`config.mk`:
```
export PLATFORM = asap7
export DESIGN_NAME = datapath_control_unit
export DESIGN_NICKNAME = d
export VERILOG_FILES = /design/src/rtl/datapath_control_unit.sv
export SDC_FILE = /design/constraint.sdc
export NUM_CORES = 1
export LEC_CHECK = 0
export BUFFER_PORTS_ARGS = -buffer_cell BUFx2_ASAP7_75t_R
export CAP_MARGIN = 20
export CORE_MARGIN = 1
export CORE_UTILIZATION = 26
export CORNER = TC
export CTS_CLUSTER_SIZE = 16
export DETAILED_ROUTE_END_ITERATION = 12
export GPL_TIMING_DRIVEN = 0
export PLACE_DENSITY_LB_ADDON = 0.08
export SETUP_SLACK_MARGIN = 40.0
export SYNTH_ARGS = -nofsm -noshare
export SYNTH_HDL_FRONTEND = slang
export SYNTH_SLANG_ARGS = --single-unit
```
`constraint.sdc`:
```
# times in ps, capacitances in fF
create_clock -name Clock -period 314 [get_ports Clock]
set_clock_uncertainty 10 [all_clocks]
set_input_delay 31.4 -clock Clock [delete_from_list [all_inputs] [get_ports Clock]]
set_output_delay 31.4 -clock Clock [all_outputs]
set_load 0.5 [all_outputs]
```
`src/rtl/datapath_control_unit.sv`:
```
// datapath_control_unit
//   Hardwired control sequencer for the single-bus CPU datapath. A registered
//   step state (RST, T0..T6, HALT) plus the opcode in IR[31:27] is decoded
//   Moore-style into the datapath strobes. Fetch is T0..T2. The execute steps
//   for ALU, mul/div and unary instructions follow. nop, undefined opcodes and
//   halt leave the sequence after T2.
// Ports:
//   Clock, Reset_n          clock, async active-low reset
//   IR[31:0]                instruction register (opcode in IR[31:27])
//   Stop                    halt request, honoured at the instruction boundary
//   PCout..MDRout           bus drive enables
//   MARin..LOin             register load enables
//   IncPC, Read             PC+1 in ALU, memory read
//   Gra/Grb/Grc, Rin/Rout   general register select / load / drive
//   ALU_op[4:0]             ALU operation, opcode during execute Zin steps only
//   Run                     low only in HALT
module datapath_control_unit #(
  parameter int OPW = 5,
  parameter int STW = 4
) (
  input  logic        Clock,
  input  logic        Reset_n,
  input  logic [31:0] IR,
  input  logic        Stop,
  output logic        PCout,
  output logic        Zhighout,
  output logic        Zlowout,
  output logic        MDRout,
  output logic        MARin,
  output logic        Zin,
  output logic        PCin,
  output logic        MDRin,
  output logic        IRin,
  output logic        Yin,
  output logic        HIin,
  output logic        LOin,
  output logic        IncPC,
  output logic        Read,
  output logic        Gra,
  output logic        Grb,
  output logic        Grc,
  output logic        Rin,
  output logic        Rout,
  output logic [OPW-1:0] ALU_op,
  output logic        Run
);

  localparam logic [STW-1:0] S_RST  = STW'(0);
  localparam logic [STW-1:0] S_T0   = STW'(1);
  localparam logic [STW-1:0] S_T1   = STW'(2);
  localparam logic [STW-1:0] S_T2   = STW'(3);
  localparam logic [STW-1:0] S_T3   = STW'(4);
  localparam logic [STW-1:0] S_T4   = STW'(5);
  localparam logic [STW-1:0] S_T5   = STW'(6);
  localparam logic [STW-1:0] S_T6   = STW'(7);
  localparam logic [STW-1:0] S_HALT = STW'(8);

  logic [STW-1:0] state, state_nx;
  logic [OPW-1:0] op;
  logic is_bin, is_md, is_un, is_halt;
  logic [STW-1:0] boundary;

  assign op = IR[31 -: OPW];
  // Register fields are routed by the select-and-encode logic, not here.
  logic unused_ir;
  assign unused_ir = &{1'b0, IR[31-OPW:0]};

  assign is_bin  = (op >= OPW'(5'b00011)) && (op <= OPW'(5'b01010));
  assign is_md   = (op == OPW'(5'b01111)) || (op == OPW'(5'b10000));
  assign is_un   = (op == OPW'(5'b10001)) || (op == OPW'(5'b10010));
  assign is_halt = (op == OPW'(5'b11011));

  // Stop only matters on the edge that would start the next fetch.
  assign boundary = Stop ? S_HALT : S_T0;

  always_comb begin
    state_nx = S_RST;
    case (state)
      S_RST:  state_nx = S_T0;
      S_T0:   state_nx = S_T1;
      S_T1:   state_nx = S_T2;
      // Branch on the opcode as IR presents it at the end of fetch.
      S_T2:   state_nx = is_halt ? S_HALT :
                         (is_bin || is_md || is_un) ? S_T3 : boundary;
      S_T3:   state_nx = S_T4;
      S_T4:   state_nx = is_un ? boundary : S_T5;
      S_T5:   state_nx = is_md ? S_T6 : boundary;
      S_T6:   state_nx = boundary;
      S_HALT: state_nx = S_HALT;
      default: state_nx = S_RST;
    endcase
  end

  always_ff @(posedge Clock or negedge Reset_n)
    if (!Reset_n) state <= S_RST;
    else          state <= state_nx;

  always_comb begin
    PCout = 1'b0; Zhighout = 1'b0; Zlowout = 1'b0; MDRout = 1'b0;
    MARin = 1'b0; Zin = 1'b0; PCin = 1'b0; MDRin = 1'b0; IRin = 1'b0;
    Yin = 1'b0; HIin = 1'b0; LOin = 1'b0; IncPC = 1'b0; Read = 1'b0;
    Gra = 1'b0; Grb = 1'b0; Grc = 1'b0; Rin = 1'b0; Rout = 1'b0;
    ALU_op = '0; Run = 1'b1;
    case (state)
      S_T0: begin PCout = 1'b1; MARin = 1'b1; IncPC = 1'b1; Zin = 1'b1; end
      S_T1: begin Zlowout = 1'b1; PCin = 1'b1; Read = 1'b1; MDRin = 1'b1; end
      S_T2: begin MDRout = 1'b1; IRin = 1'b1; end
      S_T3: begin
        Grb = 1'b1; Rout = 1'b1;
        if (is_un) begin Zin = 1'b1; ALU_op = op; end
        else       Yin = 1'b1;
      end
      S_T4: begin
        if (is_un) begin Zlowout = 1'b1; Gra = 1'b1; Rin = 1'b1; end
        else begin Grc = 1'b1; Rout = 1'b1; Zin = 1'b1; ALU_op = op; end
      end
      S_T5: begin
        Zlowout = 1'b1;
        if (is_md) LOin = 1'b1;
        else begin Gra = 1'b1; Rin = 1'b1; end
      end
      S_T6:   begin Zhighout = 1'b1; HIin = 1'b1; end
      S_HALT: Run = 1'b0;
      default: ;
    endcase
  end

endmodule

```
`asap7_excerpts/config.mk`:
```
# From asap7/config.mk (excerpt)
# A value set with ?= is a default, which the design's own settings replace.
export DONT_USE_CELLS          = *x1p*_ASAP7* *xp*_ASAP7*
export DONT_USE_CELLS          += SDF* ICG*
export IO_PLACER_H             ?= M4
export IO_PLACER_V             ?= M5
export PLACE_DENSITY ?= 0.60
export MIN_ROUTING_LAYER       ?= M2
export MIN_CLK_ROUTING_LAYER   ?= M4
export MAX_ROUTING_LAYER       ?= M7
```
`asap7_excerpts/tech.lef`:
```
# From asap7/lef/asap7_tech_1x_201209.lef (excerpt)
LAYER M2
  TYPE ROUTING ;
  DIRECTION HORIZONTAL ;
  WIDTH 0.018 ;
  PITCH 0.045 0.036 ;
END M2
LAYER M3
  TYPE ROUTING ;
  DIRECTION VERTICAL ;
  PITCH 0.036 ;
  WIDTH 0.018 ;
END M3
LAYER M4
  TYPE ROUTING ;
  DIRECTION HORIZONTAL ;
  PITCH 0.048 ;
  WIDTH 0.024 ;
END M4
LAYER M5
  TYPE ROUTING ;
  DIRECTION VERTICAL ;
  PITCH 0.048 ;
  WIDTH 0.024 ;
END M5
LAYER M6
  TYPE ROUTING ;
  DIRECTION HORIZONTAL ;
  PITCH 0.064 ;
  WIDTH 0.032 ;
END M6
LAYER M7
  TYPE ROUTING ;
  DIRECTION VERTICAL ;
  PITCH 0.064 ;
  WIDTH 0.032 ;
  TYPE ROUTING ;
  DIRECTION VERTICAL ;
END M7
# From asap7/lef/asap7sc7p5t_28_R_1x_220121a.lef (excerpt)
SITE asap7sc7p5t
  CLASS CORE ;
  SIZE 0.054 BY 0.270 ;
END asap7sc7p5t
```
`asap7_excerpts/setRC.tcl`:
```
# From asap7/setRC.tcl (excerpt)
# kohm/um and fF/um, for estimates until the routed wires are extracted.
set_layer_rc -layer M2 -resistance 4.62311E-02 -capacitance 1.84542E-01
set_layer_rc -layer M3 -resistance 3.63251E-02 -capacitance 1.53955E-01
set_layer_rc -layer M4 -resistance 2.03083E-02 -capacitance 1.89434E-01
set_layer_rc -layer M5 -resistance 1.93005E-02 -capacitance 1.71593E-01
set_layer_rc -layer M6 -resistance 1.18619E-02 -capacitance 1.76146E-01
set_layer_rc -layer M7 -resistance 1.25311E-02 -capacitance 1.47030E-01
set_wire_rc -signal -resistance 3.23151E-02 -capacitance 1.73323E-01
set_wire_rc -clock -resistance 5.13971E-02 -capacitance 1.44549E-01
```
`asap7_excerpts/cells.lib`:
```
/* Parts of the Liberty data used for synthesis and timing (excerpt, values as in the source).
   Cells: for some kinds of gate, the type with the most instances after synthesis of the first run.
   It also covers part of the worst setup path after synthesis of the first run. Delay tables are
   given for some arcs of that path, cut to the rows and columns near its slews and loads. Where
   several tables fit an arc's edges, the slowest sets its delay; tables that set no delay on this
   path are left out. Units and nominal conditions, the same in each file, are given once.
   Everything else is left out. */
/* asap7/lib/NLDM/asap7sc7p5t_AO_RVT_TT_nldm_211120.lib.gz */
library (asap7sc7p5t_AO_RVT_TT_nldm_211120) {
  delay_model : table_lookup;
  capacitive_load_unit (1,ff);
  leakage_power_unit : "1pW";
  time_unit : "1ps";
  voltage_unit : "1V";
  input_threshold_pct_fall : 50;
  input_threshold_pct_rise : 50;
  nom_temperature : 25;
  nom_voltage : 0.7;
  output_threshold_pct_fall : 50;
  output_threshold_pct_rise : 50;
  slew_lower_threshold_pct_fall : 10;
  slew_lower_threshold_pct_rise : 10;
  slew_upper_threshold_pct_fall : 90;
  slew_upper_threshold_pct_rise : 90;
  operating_conditions (PVT_0P7V_25C) {
    process : 1;
    temperature : 25;
    voltage : 0.7;
  }
  lu_table_template (delay_template_7x7_x1) {
    variable_1 : input_net_transition;
    variable_2 : total_output_net_capacitance;
  }
  cell (AO21x1_ASAP7_75t_R) {
    area : 0.08748;
    pin (Y) {
      direction : output;
      function : "(A1 * A2) + (B)";
      max_capacitance : 46.08;
      timing () {
        related_pin : "B";
        timing_sense : positive_unate;
        timing_type : combinational;
        when : "(!A1 * A2)";
        cell_rise (delay_template_7x7_x1) {
          index_1 ("10, 20, 40");
          index_2 ("1.44, 2.88");
          values ( \
            "18.6053, 24.4576", \
            "21.5831, 27.4473", \
            "25.7789, 31.7062" \
          );
        }
      }
    }
    pin (A1) {
      direction : input;
      capacitance : 0.556025;
    }
    pin (A2) {
      direction : input;
      capacitance : 0.57002;
    }
    pin (B) {
      direction : input;
      capacitance : 0.570737;
    }
  }
}
/* asap7/lib/NLDM/asap7sc7p5t_INVBUF_RVT_TT_nldm_220122.lib.gz */
library (asap7sc7p5t_INVBUF_RVT_TT_nldm_211120) {
  lu_table_template (delay_template_7x7_x1) {
    variable_1 : input_net_transition;
    variable_2 : total_output_net_capacitance;
  }
  cell (BUFx4f_ASAP7_75t_R) {
    area : 0.11664;
    pin (Y) {
      direction : output;
      function : "A";
      max_capacitance : 184.32;
      timing () {
        related_pin : "A";
        timing_sense : positive_unate;
        timing_type : combinational;
        cell_rise (delay_template_7x7_x1) {
          index_1 ("20, 40, 80");
          index_2 ("5.76, 11.52");
          values ( \
            "24.7324, 30.7449", \
            "29.9432, 36.0322", \
            "37.0291, 43.1207" \
          );
        }
      }
    }
    pin (A) {
      direction : input;
      capacitance : 1.00419;
    }
  }
  cell (INVx1_ASAP7_75t_R) {
    area : 0.04374;
    leakage_power () {
      value : 51.1588;
    }
    pin (Y) {
      direction : output;
      function : "!A";
      max_capacitance : 46.08;
      timing () {
        related_pin : "A";
        timing_sense : negative_unate;
        timing_type : combinational;
        cell_fall (delay_template_7x7_x1) {
          index_1 ("10, 20");
          index_2 ("1.44, 2.88");
          values ( \
            "10.1596, 14.8368", \
            "13.3743, 18.4017" \
          );
        }
      }
    }
    pin (A) {
      direction : input;
      capacitance : 0.619928;
    }
  }
}
/* asap7/lib/NLDM/asap7sc7p5t_SEQ_RVT_TT_nldm_220123.lib */
library (asap7sc7p5t_SEQ_RVT_TT_nldm_220123) {
  lu_table_template (delay_template_7x7) {
    variable_1 : input_net_transition;
    variable_2 : total_output_net_capacitance;
  }
  cell (DFFASRHQNx1_ASAP7_75t_R) {
    area : 0.37908;
    pin (QN) {
      direction : output;
      function : "IQN";
      max_capacitance : 46.08;
      timing () {
        related_pin : "CLK";
        timing_sense : non_unate;
        timing_type : rising_edge;
        cell_rise (delay_template_7x7) {
          index_1 ("5, 10");
          index_2 ("0.72, 1.44, 2.88");
          values ( \
            "51.286, 56.4726, 65.0016", \
            "53.0107, 58.1956, 66.7304" \
          );
        }
      }
    }
    pin (CLK) {
      direction : input;
      capacitance : 0.462899;
    }
    pin (D) {
      direction : input;
      capacitance : 0.561679;
    }
    pin (RESETN) {
      direction : input;
      capacitance : 0.73979;
    }
    pin (SETN) {
      direction : input;
      capacitance : 1.07945;
    }
    ff (IQN,IQNN) {
      clear : "!SETN";
      clocked_on : "CLK";
      next_state : "!D";
      preset : "!RESETN";
    }
  }
}
/* asap7/lib/NLDM/asap7sc7p5t_SIMPLE_RVT_TT_nldm_211120.lib.gz */
library (asap7sc7p5t_SIMPLE_RVT_TT_nldm_211120) {
  lu_table_template (delay_template_7x7_x1) {
    variable_1 : input_net_transition;
    variable_2 : total_output_net_capacitance;
  }
  cell (AND2x2_ASAP7_75t_R) {
    area : 0.08748;
    leakage_power () {
      value : 149.786;
    }
    pin (Y) {
      direction : output;
      function : "(A * B)";
      max_capacitance : 92.16;
      timing () {
        related_pin : "B";
        timing_sense : positive_unate;
        timing_type : combinational;
        cell_rise (delay_template_7x7_x1) {
          index_1 ("20, 40");
          index_2 ("1.44, 2.88");
          values ( \
            "24.0901, 27.6689", \
            "29.1856, 32.8519" \
          );
        }
      }
    }
    pin (A) {
      direction : input;
      capacitance : 0.483326;
    }
    pin (B) {
      direction : input;
      capacitance : 0.526322;
    }
  }
  cell (NOR2x1_ASAP7_75t_R) {
    area : 0.08748;
    leakage_power () {
      value : 82.0628;
    }
    pin (Y) {
      direction : output;
      function : "(!A * !B)";
      max_capacitance : 46.08;
    }
    pin (A) {
      direction : input;
      capacitance : 1.00136;
    }
    pin (B) {
      direction : input;
      capacitance : 1.01718;
    }
  }
  cell (NOR2x2_ASAP7_75t_R) {
    area : 0.1458;
    pin (Y) {
      direction : output;
      function : "(!A * !B)";
      max_capacitance : 92.16;
      timing () {
        related_pin : "A";
        timing_sense : negative_unate;
        timing_type : combinational;
        cell_rise (delay_template_7x7_x1) {
          index_1 ("10, 20, 40");
          index_2 ("1.44, 2.88");
          values ( \
            "10.9319, 13.8412", \
            "13.3093, 16.5588", \
            "16.4824, 20.3832" \
          );
        }
      }
    }
    pin (A) {
      direction : input;
      capacitance : 1.93079;
    }
    pin (B) {
      direction : input;
      capacitance : 2.05083;
    }
  }
  cell (OR4x2_ASAP7_75t_R) {
    area : 0.11664;
    pin (Y) {
      direction : output;
      function : "(A) + (B) + (C) + (D)";
      max_capacitance : 92.16;
      timing () {
        related_pin : "D";
        timing_sense : positive_unate;
        timing_type : combinational;
        cell_fall (delay_template_7x7_x1) {
          index_1 ("5, 10, 20");
          index_2 ("1.44, 2.88");
          values ( \
            "45.4296, 50.1401", \
            "46.4845, 51.2015", \
            "48.3462, 53.0483" \
          );
        }
      }
    }
    pin (A) {
      direction : input;
      capacitance : 0.594252;
    }
    pin (B) {
      direction : input;
      capacitance : 0.551577;
    }
    pin (C) {
      direction : input;
      capacitance : 0.548324;
    }
    pin (D) {
      direction : input;
      capacitance : 0.565738;
    }
  }
}
```
# Word level (Yosys, flattened, before mapping)
# Cells that the tools add are included.
[word_totals] ff_bits=4 wordCells=49 output_inout_bits=25 inputBits=35
[classes] eq_ne=13 n_reduce_logical=7 muxes=26 magnitude_cmp=2
[op_table] op="$pmux W4 S9" count=1
[op_table] op="$eq A5 B5 Y1 const B" count=4
[op_table] op="$mux W4" count=5
[op_table] op="$eq A4 B3 Y1 const B" count=4
[op_table] op="$mux W1" count=13
[op_table] op="$mux W5" count=2
[op_table] op="$pmux W5 S2" count=1
[op_table] op="$eq A4 B2 Y1 const B" count=2
[op_table] op="$pmux W1 S2" count=3
[op_table] op="$eq A5 B4 Y1 const B" count=1
[op_table] op="$ge A5 B2 Y1 const B" count=1
[op_table] op="$le A5 B4 Y1 const B" count=1
[op_table] op="$eq A4 B1 Y1 const B" count=1
[op_table] op="$eq A4 B4 Y1 const B" count=1
[op_table] op="$logic_not A4 Y1" count=1
[op_table] op="$logic_or A1 B1 Y1" count=4
[op_table] op="$pmux W1 S3" count=1
[op_table] op="$reduce_or A2 Y1" count=1
[op_table] op="$logic_and A1 B1 Y1" count=1

# Depth between registers and ports, before layout
# Gate-level depths: netlist of the first run.
[logic_depth] ltp_word=7 ltp_mapped=7 depth_no_buf=5

# Worst setup path before layout of the first run
# Ideal clock, no wire load.
[synth_timing] path_kind="flip-flop to output port" start="reg state[3]" end="out ALU_op[0]" t_required_ps=272.6 path_slack_ps=73.7 path_stages_with_launch=7 n_path_buf=1 t_arrival_ps=198.9 path_cell_list="DFFASRHQNx1 BUFx4f INVx1 OR4x2 NOR2x2 AO21x1 AND2x2"
[synth_via] elab_chain_len=2 word_cells_on_any_way=3 classes_between="eq/ne: 2; mux: 1"
[synth_lines] item="start, declared" line="58" source="logic [STW-1:0] state, state_nx;"
[synth_lines] item="start signal, assigned" line="96" source="else state <= state_nx;"
[synth_lines] item="$eq A4 B3 Y1" line="104" source="case (state)"
[synth_lines] item="$pmux W5 S2 *" line="104"
[synth_lines] item="end, declared" line="44" source="output logic [OPW-1:0] ALU_op,"
# Every way passes the cells marked *; elsewhere a longest branch is shown, timed or not.

# Final worst setup path of the first run
[layout_timing] start="reg state[1]" end="out ALU_op[0]"
# The elaborated chain is that of the path after synthesis.

# Use of the excerpt's cells after synthesis of the first run
[synth_cell_usage] lib_cell="INVx1" count=9 total_area_um2=0.394
[synth_cell_usage] lib_cell="AND2x2" count=8 total_area_um2=0.700
[synth_cell_usage] lib_cell="NOR2x1" count=7 total_area_um2=0.612
[synth_cell_usage] lib_cell="AO21x1" count=5 total_area_um2=0.437
[synth_cell_usage] lib_cell="DFFASRHQNx1" count=4 total_area_um2=1.516
[synth_cell_usage] lib_cell="BUFx4f" count=3 total_area_um2=0.350
[synth_cell_usage] lib_cell="NOR2x2" count=1 total_area_um2=0.146
[synth_cell_usage] lib_cell="OR4x2" count=1 total_area_um2=0.117
[synth_cell_usage] lib_cell="other types (27)" count=49 total_area_um2=5.118
[synth_cell_usage] lib_cell="all cells" count=87 total_area_um2=9.390

# Cell delays on the worst setup path before layout of the first run
# Ideal clock, no wire load.
[synth_path_start] path_kind="flip-flop to output port" launch_clock_arrival_ps=0.0
[synth_arcs] lib_cell="DFFASRHQNx1" pins="CLK -> QN" edges="rise -> rise" in_slew_ps=0.0 load_fF=1.00 cell_delay_ps=51.6
[synth_arcs] lib_cell="BUFx4f" pins="A -> Y" edges="rise -> rise" in_slew_ps=21.9 load_fF=5.85 cell_delay_ps=25.3
[synth_arcs] lib_cell="INVx1" pins="A -> Y" edges="rise -> fall" in_slew_ps=17.1 load_fF=1.63 cell_delay_ps=13.1
[synth_arcs] lib_cell="OR4x2" pins="D -> Y" edges="fall -> fall" in_slew_ps=14.9 load_fF=1.93 cell_delay_ps=49.0
[synth_arcs] lib_cell="NOR2x2" pins="A -> Y" edges="fall -> rise" in_slew_ps=19.0 load_fF=2.05 cell_delay_ps=14.4
[synth_arcs] lib_cell="AO21x1" pins="B -> Y" edges="rise -> rise" in_slew_ps=15.9 load_fF=2.10 cell_delay_ps=23.0
[synth_arcs] lib_cell="AND2x2" pins="B -> Y" edges="rise -> rise" in_slew_ps=22.7 load_fF=0.50 cell_delay_ps=22.4
[synth_path_end] t_arrival_ps=198.9 t_required_ps=272.6 path_slack_ps=73.7

==> results of run 1 <==
critical path, cell delays in order, from the launching register on:
cell         delay (ps)
DFFASRHQNx1          59
BUFx6f               23
INVx4                 7
OR4x2                47
NOR2x2               12
AO21x2               21
AND2x2               21
BUFx3                16
cell usage in the layout, fill, tap and decap left out, drive strengths merged, types with 2 or more instances in the layout:
cell type and n:
AO21 5, XOR2 2, BUF 62, NOR2 8
OR4 2, DFFASRHQN 4, OR3 3, AND4 7
AND3 5, OR2 2, INV 11, OA21 3
NAND2 4, AND2 8, TIEHI 4
cell usage after synthesis:
library cell  number
XOR2x1             1
AO32x1             1
BUFx6f             2
AOI21x1            1
AOI22x1            1
BUFx3              2
OR4x2              1
NOR3x1             1
BUFx4f             3
OR5x1              1
AND3x1             3
AO221x1            1
DFFASRHQNx1        4
OR3x2              1
OA21x2             3
OA211x2            1
AND2x2             8
OR3x1              2
OR2x6              1
XOR2x2             1
INVx1              9
OR2x2              1
NOR2x1             7
NAND2x1            4
INVx2              2
NOR2x2             1
AND4x2             2
OAI21x1            1
BUFx2              7
TIEHIx1            1
AND3x2             1
AND4x1             5
OR4x1              1
AND3x4             1
AO21x1             5
kinds of logic after synthesis:
group           after synthesis
compound gates               14
xor+xnor                      2
buf+inv                      25
flops                         4
other cells                   1
simple gates                 41
metal layers:
metal | vias to the layer above | global-route usage (%)
M7 | - | 0
M6 | 0 | 0
M5 | 0 | 2.11
M4 | 20 | 2.26
M3 | 46 | 9.06
M2 | 468 | 9.53
M1 | 382 | -
per-stage QoR:
stage | hold WS, ps | cells | util, % | power [mW] | cell area (µm²)
floorplan | 0.237 | 90 | - | 0.162 | 9.52
global placement | 16.5 | 163 | 38.6 | 0.210 | 13.0
detailed placement | 16.5 | 163 | 38.6 | 0.211 | 13.0
CTS | 3.45 | 178 | 43.0 | 0.260 | 14.5
global route | 3.11 | 180 | 44.4 | 0.285 | 15.0
finish | 3.89 | 180 | 44.4 | 0.273 | 15.0
final cells by class:
| type | count | area (µm²) |
|---|---|---|
| fillers | 203 | 18.7 |
| multi-input cells | 57 | 6.08 |
| repair buffers | 45 | 3.73 |
| flip-flops and latches | 4 | 1.52 |
| plain buffers | 14 | 1.43 |
| well taps | 42 | 1.22 |
| inverters | 11 | 0.583 |
| clock buffers | 3 | 0.219 |
| tie cells | 4 | 0.175 |
timing repair:
action | in CTS | in global routing
pin swaps | 8 | 4
gates cloned | 0 | 0
hold buffers | 2 | 0
setup endpoints to repair | 6 | 9
setup buffers | 10 | 2
hold endpoints to repair | 4 | 0
resized for setup | 12 | 11
worst paths after layout:
check                            end  slack, ps  cells past startpoint
min                         state[0]          4                      2
min reg2reg                 state[0]         97                      4
max in group asynchronous   state[3]        268                      3
max                        ALU_op[0]         32                      7
min in group asynchronous   state[0]         10                      3
max reg2reg                 state[2]         65                      8
power by group:
group | switching [mW] | leakage, nW | total (mW) | internal [mW]
Clock | 0.00591 | 0.205 | 0.0155 | 0.00959
Combinational | 0.0889 | 15.4 | 0.227 | 0.138
Sequential | 0.00414 | 0.648 | 0.0302 | 0.0260
Total | 0.0990 | 16.3 | 0.273 | 0.174
==> impl_metrics.toml, run 1 <==
[status]
status = "complete, no violations"

[timing]
setup_tns_ps = 0
final_max_slew_viol_count = 0
relSlewSlack_pct = 90.0
post-route-min-period_ps = 282
setup-violations-final = 0
hold_viol_final = 0
max_freq_mhz = 3550
fin_ws_ps = 32.1
post-route-period-util_pct = 89.8
worst_pin_slew_ps = 32.0
rsz0062_at_grt = "true"

[cells_and_area]
regMostFlops = "state"
layout-drive-gt1-share_pct = 65.9
largest_register_ffs = 4
antenna_cells = 0
area_delta_synth_final_pct = 59.3
nets = 175
reg_top3 = "state x4"

[detailed_routing]
drc_errors = 0
antenna_left = 0
first_pass_iters = 2
vias = 916
via_per_inst = 5.09
wl_um = 242
first_iter_violations = 19
wl_per_cell_um = 1.34
m3WireLength_um = 113
m4_length_um = 20
routed.top_layer = "M5"
wl_m2_um = 94

[global_route]
grt_first_pass_wirelength_um = 392
grt_max_degree = 11
grt_usage_pct = 4.68
grt_overflow_total = 0
grt_pass1_vias = 918

[place]
port_buffers = 31
pre_cts_ws_ps = 44.9
dp_hpwl_um = 188
gp_congestion = 0.496

[worst_setup_path]
crit_type = "reg -> out"
r2r_start = "state[3]"
crit_start = "state[1]"
cp_max_fo = 4
cp.required_ps = 273
cp.arrival_ps = 241
cp-end-kind = "output pin"
start_kind = "flop"

[floorplanning]
die_h_um = 8.01
num_rows = 21
fp.coreArea_um2 = 33.7
die_x_um = 8.01
dieArea_um2 = 64.1
ios = 60
floorplan.initialDensity_pct = 27.9

[synth]
syn_area_um2 = 9.39
syn_inst = 87
ys_seq_elements = 4
ys_seq_area_share_pct = 16.1
yosys.area_share.xor_xnor_pct = 3.57
synth-adder-area-share_pct = 0
synth_comb_area_leader = "simple AND/OR/NAND/NOR gates"
yosys_warnings = 1
synth-simple-area-share_pct = 44.3
avgSynthCellArea_um2 = 0.108
ys_types = 35
synth.top_cell.area_share_pct = 16.1
synth-compound-area-share_pct = 16.0
synthTopCellsByArea = "DFFASRHQNx1 16%, AND2x2 7.5%, NOR2x1 6.5%"
yosys.area.top_type = "DFFASRHQNx1"

[min_path]
timing.hold.worst.class = "in -> reg"
min_from = "Stop"

[clock_tree]
root_buffer = "BUFx2"
cts_tree = "built"
ctsHtreeMaxLevel = 1
clk_pin_slew_ps = 10
cts_sinks = 4
cts-buffers-inserted = 3
clock_path_buffers = 2
clkLatencyLatePin_ps = 34

[pwr]
p_leak_nw = 16.3
peakVddDrop_mv = 3.78
power_density_nw_per_um2 = 18200

[job]
maxCapViolations = 0
No activity file was read; power rests on OpenSTA's default activity.
==> run 2, diff against run 1 <==
Settings changed: SETUP_SLACK_MARGIN 40.0 to not set.
==> run 2 against run 1 <==
  * Combinational power fell by 21%
  * Hold slack improved by 0.20 ps
  * Via count fell by 4.3%
  * Final area fell by 11%
  * Sequential share of layout area rose by 1.2 points
  * Critical path type unchanged
  * Critical endpoint unchanged
  * First-iteration DRC count fell by 63%
==> impl_metrics.toml, run 2 (synthesis results as in run 1) <==
[place]
post_dp_cell_area_um2 = 13.0
gp_congestion = 0.496
dp_hpwl_um = 188
pre_cts_ws_ps = 44.9
port_buffers = 31

[job]
maxCapViolations = 0

[timing]
worst_pin_slew_ps = 33.4
post-route-period-util_pct = 95.8
final_max_slew_viol_count = 0
hold_viol_final = 0
max_freq_mhz = 3320
relSlewSlack_pct = 89.6
setup_tns_ps = 0
rsz0062_at_grt = "false"
fin_ws_ps = 13.1
post-route-min-period_ps = 301
setup-violations-final = 0

[global_route]
grt_pass1_vias = 872
grt_first_pass_wirelength_um = 370
grt_usage_pct = 4.40
grt_overflow_total = 0
grt_max_degree = 11

[floorplanning]
floorplan.initialDensity_pct = 27.9
ios = 60
die_x_um = 8.01
die_h_um = 8.01
fp.coreArea_um2 = 33.7
dieArea_um2 = 64.1
num_rows = 21

[detailed_routing]
vias = 877
wl_per_cell_um = 1.33
m4_length_um = 19
first_iter_violations = 7
first_pass_iters = 2
antenna_left = 0
drc_errors = 0
wl_m2_um = 87
m3WireLength_um = 101
via_per_inst = 5.22
wl_um = 223

[pwr]
peakVddDrop_mv = 3.02
p_leak_nw = 12.9
power_mw = 0.225
power_density_nw_per_um2 = 16800

[clock_tree]
clk_pin_slew_ps = 10
cts_sinks = 4
cts-buffers-inserted = 3
root_buffer = "BUFx2"
ctsHtreeMaxLevel = 1
clock_path_buffers = 2
cts_tree = "built"
clkLatencyLatePin_ps = 34

[cells_and_area]
layout-drive-gt1-share_pct = 59.5
reg_top3 = "state x4"
antenna_cells = 0
regMostFlops = "state"
final_cell_mix = "43 x BUFx2, 9 x INVx1, 8 x AND2x2"
largest_register_ffs = 4
nets = 163
finalInstanceArea_um2 = 13.4
area_delta_synth_final_pct = 42.5
fill_cells = 192
final_common_cell = "BUFx2"

[min_path]
min_from = "Stop"
timing.hold.worst.class = "in -> reg"

[worst_setup_path]
cp-end-kind = "output pin"
cp.arrival_ps = 260
start_kind = "flop"
crit_start = "state[3]"
r2r_start = "state[1]"
crit_type = "reg -> out"
cp_max_fo = 10
cp.required_ps = 273

[status]
status = "complete, no violations"
-- run 2: changes by cell type in the layout (fill, tap and decap cells not counted), sizes merged --
cell	previous run	this run
BUF	62	50
-- run 2: final cells by class --
cell class	instances	area [µm²]	area share (%)
buffer	14	1.33	9.91
clock buffer	3	0.219	1.63
inverter	11	0.510	3.81
multi-input combinational	57	6.01	44.9
sequential	4	1.52	11.3
tap	42	1.22	9.15
tie	4	0.175	1.31
timing repair buffer	33	2.41	18.0
-- run 2: timing repair --
action                                  CTS  global route
endpoints found under the setup margin    0             4
resized for setup                         0             1
hold buffers                              2             0
setup buffers                             0             0
endpoints found under the hold margin     4             0
-- run 2: final timing paths --
check                            end  slack [ps]  cells past startpoint
max                        ALU_op[0]          13                      7
min                         state[0]           4                      2
max reg2reg                 state[0]          65                      7
min reg2reg                 state[1]          90                      2
max in group asynchronous   state[1]         268                      3
min in group asynchronous   state[2]          10                      3
-- run 2: metrics by stage --
step                      std cells  hold WS [ps]  util [%]
after detailed placement        163          16.5      38.6
after global placement          163          16.5      38.6
after global routing            168          3.11      39.7
after CTS                       168          3.45      39.7
final                           168          4.09      39.7
after floorplan                  90         0.237         -
-- run 2: metal layers --
| layer | vias up | global-route usage [%] | share of wire (%) |
|---|---|---|---|
| M6 | 0 | 0 | 0 |
| M1 | 357 | - | - |
| M5 | 0 | 2.11 | 6.7 |
| M7 | - | 0 | 0 |
| M3 | 50 | 8.53 | 45 |
| M2 | 449 | 8.74 | 39 |
| M4 | 21 | 2.26 | 8.5 |
-- run 2: critical path, stage by stage, from the launching register on --
cell,delay (ps)
DFFASRHQNx1,56
BUFx4f,27
INVx1,15
OR4x2,50
NOR2x2,15
AO21x2,22
AND2x2,21
BUFx2,17
-- run 2: where the power goes --
part | leakage [nW] | internal, mW | switching [mW]
Sequential | 0.648 | 0.0260 | 0.00381
Clock | 0.205 | 0.00959 | 0.00584
Combinational | 12.1 | 0.103 | 0.0770
==> run 3, diff against run 2 <==
Settings changed: CORE_UTILIZATION 26 to 35.
==> run 3 against run 2 <==
  * Non-clock buffer count unchanged
  * Via count down 3.1%
  * Final area down 1.4%
  * Critical endpoint unchanged
==> impl_metrics.toml, run 3 (synthesis results as in run 1) <==
[cells_and_area]
final_common_cell = "BUFx2"
area_delta_synth_final_pct = 40.5
largest_register_ffs = 4
finalNonFillerCells = 162
reg_top3 = "state x4"
antenna_cells = 0
seqCellArea_um2 = 1.52
nets = 163
fill_cells = 160
regMostFlops = "state"
layout-drive-gt1-share_pct = 58.7
multi_input_area_um2 = 5.99
final_cell_mix = "43 x BUFx2, 9 x INVx1, 8 x AND2x2"

[clock_tree]
post_cts_resized = 0
clkLatencyLatePin_ps = 34
root_buffer = "BUFx2"
cts_setup_buffers = 0
cts_sinks = 4
cts_hold_buffers = 2
ctsHtreeMaxLevel = 1
clock_path_buffers = 2
clk_pin_slew_ps = 9
cts_tree = "built"
cts-buffers-inserted = 3

[detailed_routing]
m3WireLength_um = 90
via_per_inst = 5.25
first_iter_violations = 12
vias = 850
wl_m2_um = 81
drc_errors = 0
first_pass_iters = 3
wl_um = 210
wl_per_cell_um = 1.30
antenna_left = 0
m4_length_um = 21

[timing]
post-route-min-period_ps = 307
setup-violations-final = 0
hold_viol_final = 0
fin_ws_ps = 6.59
max_freq_mhz = 3250
post-route-period-util_pct = 97.9
rsz0062_at_grt = "false"
setup_tns_ps = 0
timing.hold.ws_ps = 3.79
worst_pin_slew_ps = 32.1
relSlewSlack_pct = 90.0
final_max_slew_viol_count = 0

[status]
status = "complete, no violations"

[worst_setup_path]
r2r_start = "state[1]"
cp.arrival_ps = 266
max_stage_delay_ps = 56
crit_family = "simple AND/OR/NAND/NOR gates"
worstSetupEndpoint = "ALU_op[0]"
cp_max_fo = 10
cp_num_cells = 7
crit_chain = "BUFx4f -> INVx1 -> OR4x2 -> NOR2x2 -> AO21x1 -> AND2x2 -> BUFx2"
crit_type = "reg -> out"
cp-end-kind = "output pin"
r2r_end = "state[0]"
crit_start = "state[3]"
r2r_cells = 7
crit_buf_inv = 3
start_kind = "flop"
critPathSlowestCell = "DFFASRHQNx1"
cp.required_ps = 273
rrSetupSlack_ps = 70

[pwr]
p_leak_nw = 12.9
peakVddDrop_mv = 7.98
power_density_nw_per_um2 = 17000
power_mw = 0.224

[floorplanning]
die_x_um = 7.18
dieArea_um2 = 51.5
ios = 60
num_rows = 18
die_h_um = 7.18
floorplan.initialDensity_pct = 37.7
fp.coreArea_um2 = 24.9

[place]
gp_congestion = 0.526
port_buffers = 31
pre_cts_ws_ps = 45.7
dp_hpwl_um = 175
dp.cells = 157

[global_route]
grt_usage_pct = 5.26
grt_pass1_vias = 831
grt_max_degree = 11
grt_overflow_total = 0
grt_first_pass_wirelength_um = 342

[job]
maxCapViolations = 0

[min_path]
timing.hold.worst.class = "in -> reg"
==> run 3: cell types whose count changed in the layout (fill, tap and decap cells not counted) <==
| cell | previous run | this run |
|---|---|---|
| AO21x1 | 4 | 5 |
| AO21x2 | 1 | 0 |
==> run 3: report_power, final <==
group	switching [mW]	internal, mW
clock network	0.00563	0.00958
registers	0.00362	0.0260
logic	0.0766	0.102
==> run 3: metal layers <==
layer	global-route usage [%]	share of wire (%)	up-vias
M1	-	-	357
M6	0	0	0
M7	0	0	-
M4	2.87	10	18
M2	10.6	39	424
M3	9.43	43	51
M5	3.27	7.6	0
==> run 3: area by class of cell <==
cell class | instances | area share (%)
multi-input cells | 57 | 45.4
flip-flops and latches | 4 | 11.5
well taps | 36 | 7.96
repair buffers | 33 | 18.2
clock buffers | 3 | 1.66
inverters | 11 | 3.87
plain buffers | 14 | 10.1
tie cells | 4 | 1.33
==> run 3: metrics by stage <==
step                cell area [µm²]  utilization, %
floorplan                      9.52               -
global placement               12.8            51.5
detailed placement             12.8            51.5
CTS                            13.2            52.9
global route                   13.2            52.9
finish                         13.2            52.9
==> run 3: how the worst min path moves through the flow <==
stage,endpoint,cells after the start,startpoint,slack (ps)
4_1_cts,state[0],2,Stop,4
5_1_grt,state[0],2,Stop,5
3_3_place_gp,state[2],1,Reset_n,16
2_1_floorplan,state[0],0,Reset_n,0.2
6_report,state[0],2,Stop,4
3_5_place_dp,state[2],1,Reset_n,16
==> run 3: worst register-to-register path: stages (launching register included) <==
cell	delay, ps
DFFASRHQNx1	56
BUFx4f	28
INVx2	16
AND4x1	34
BUFx4f	21
INVx1	8
OR4x1	36
AOI22x1	15
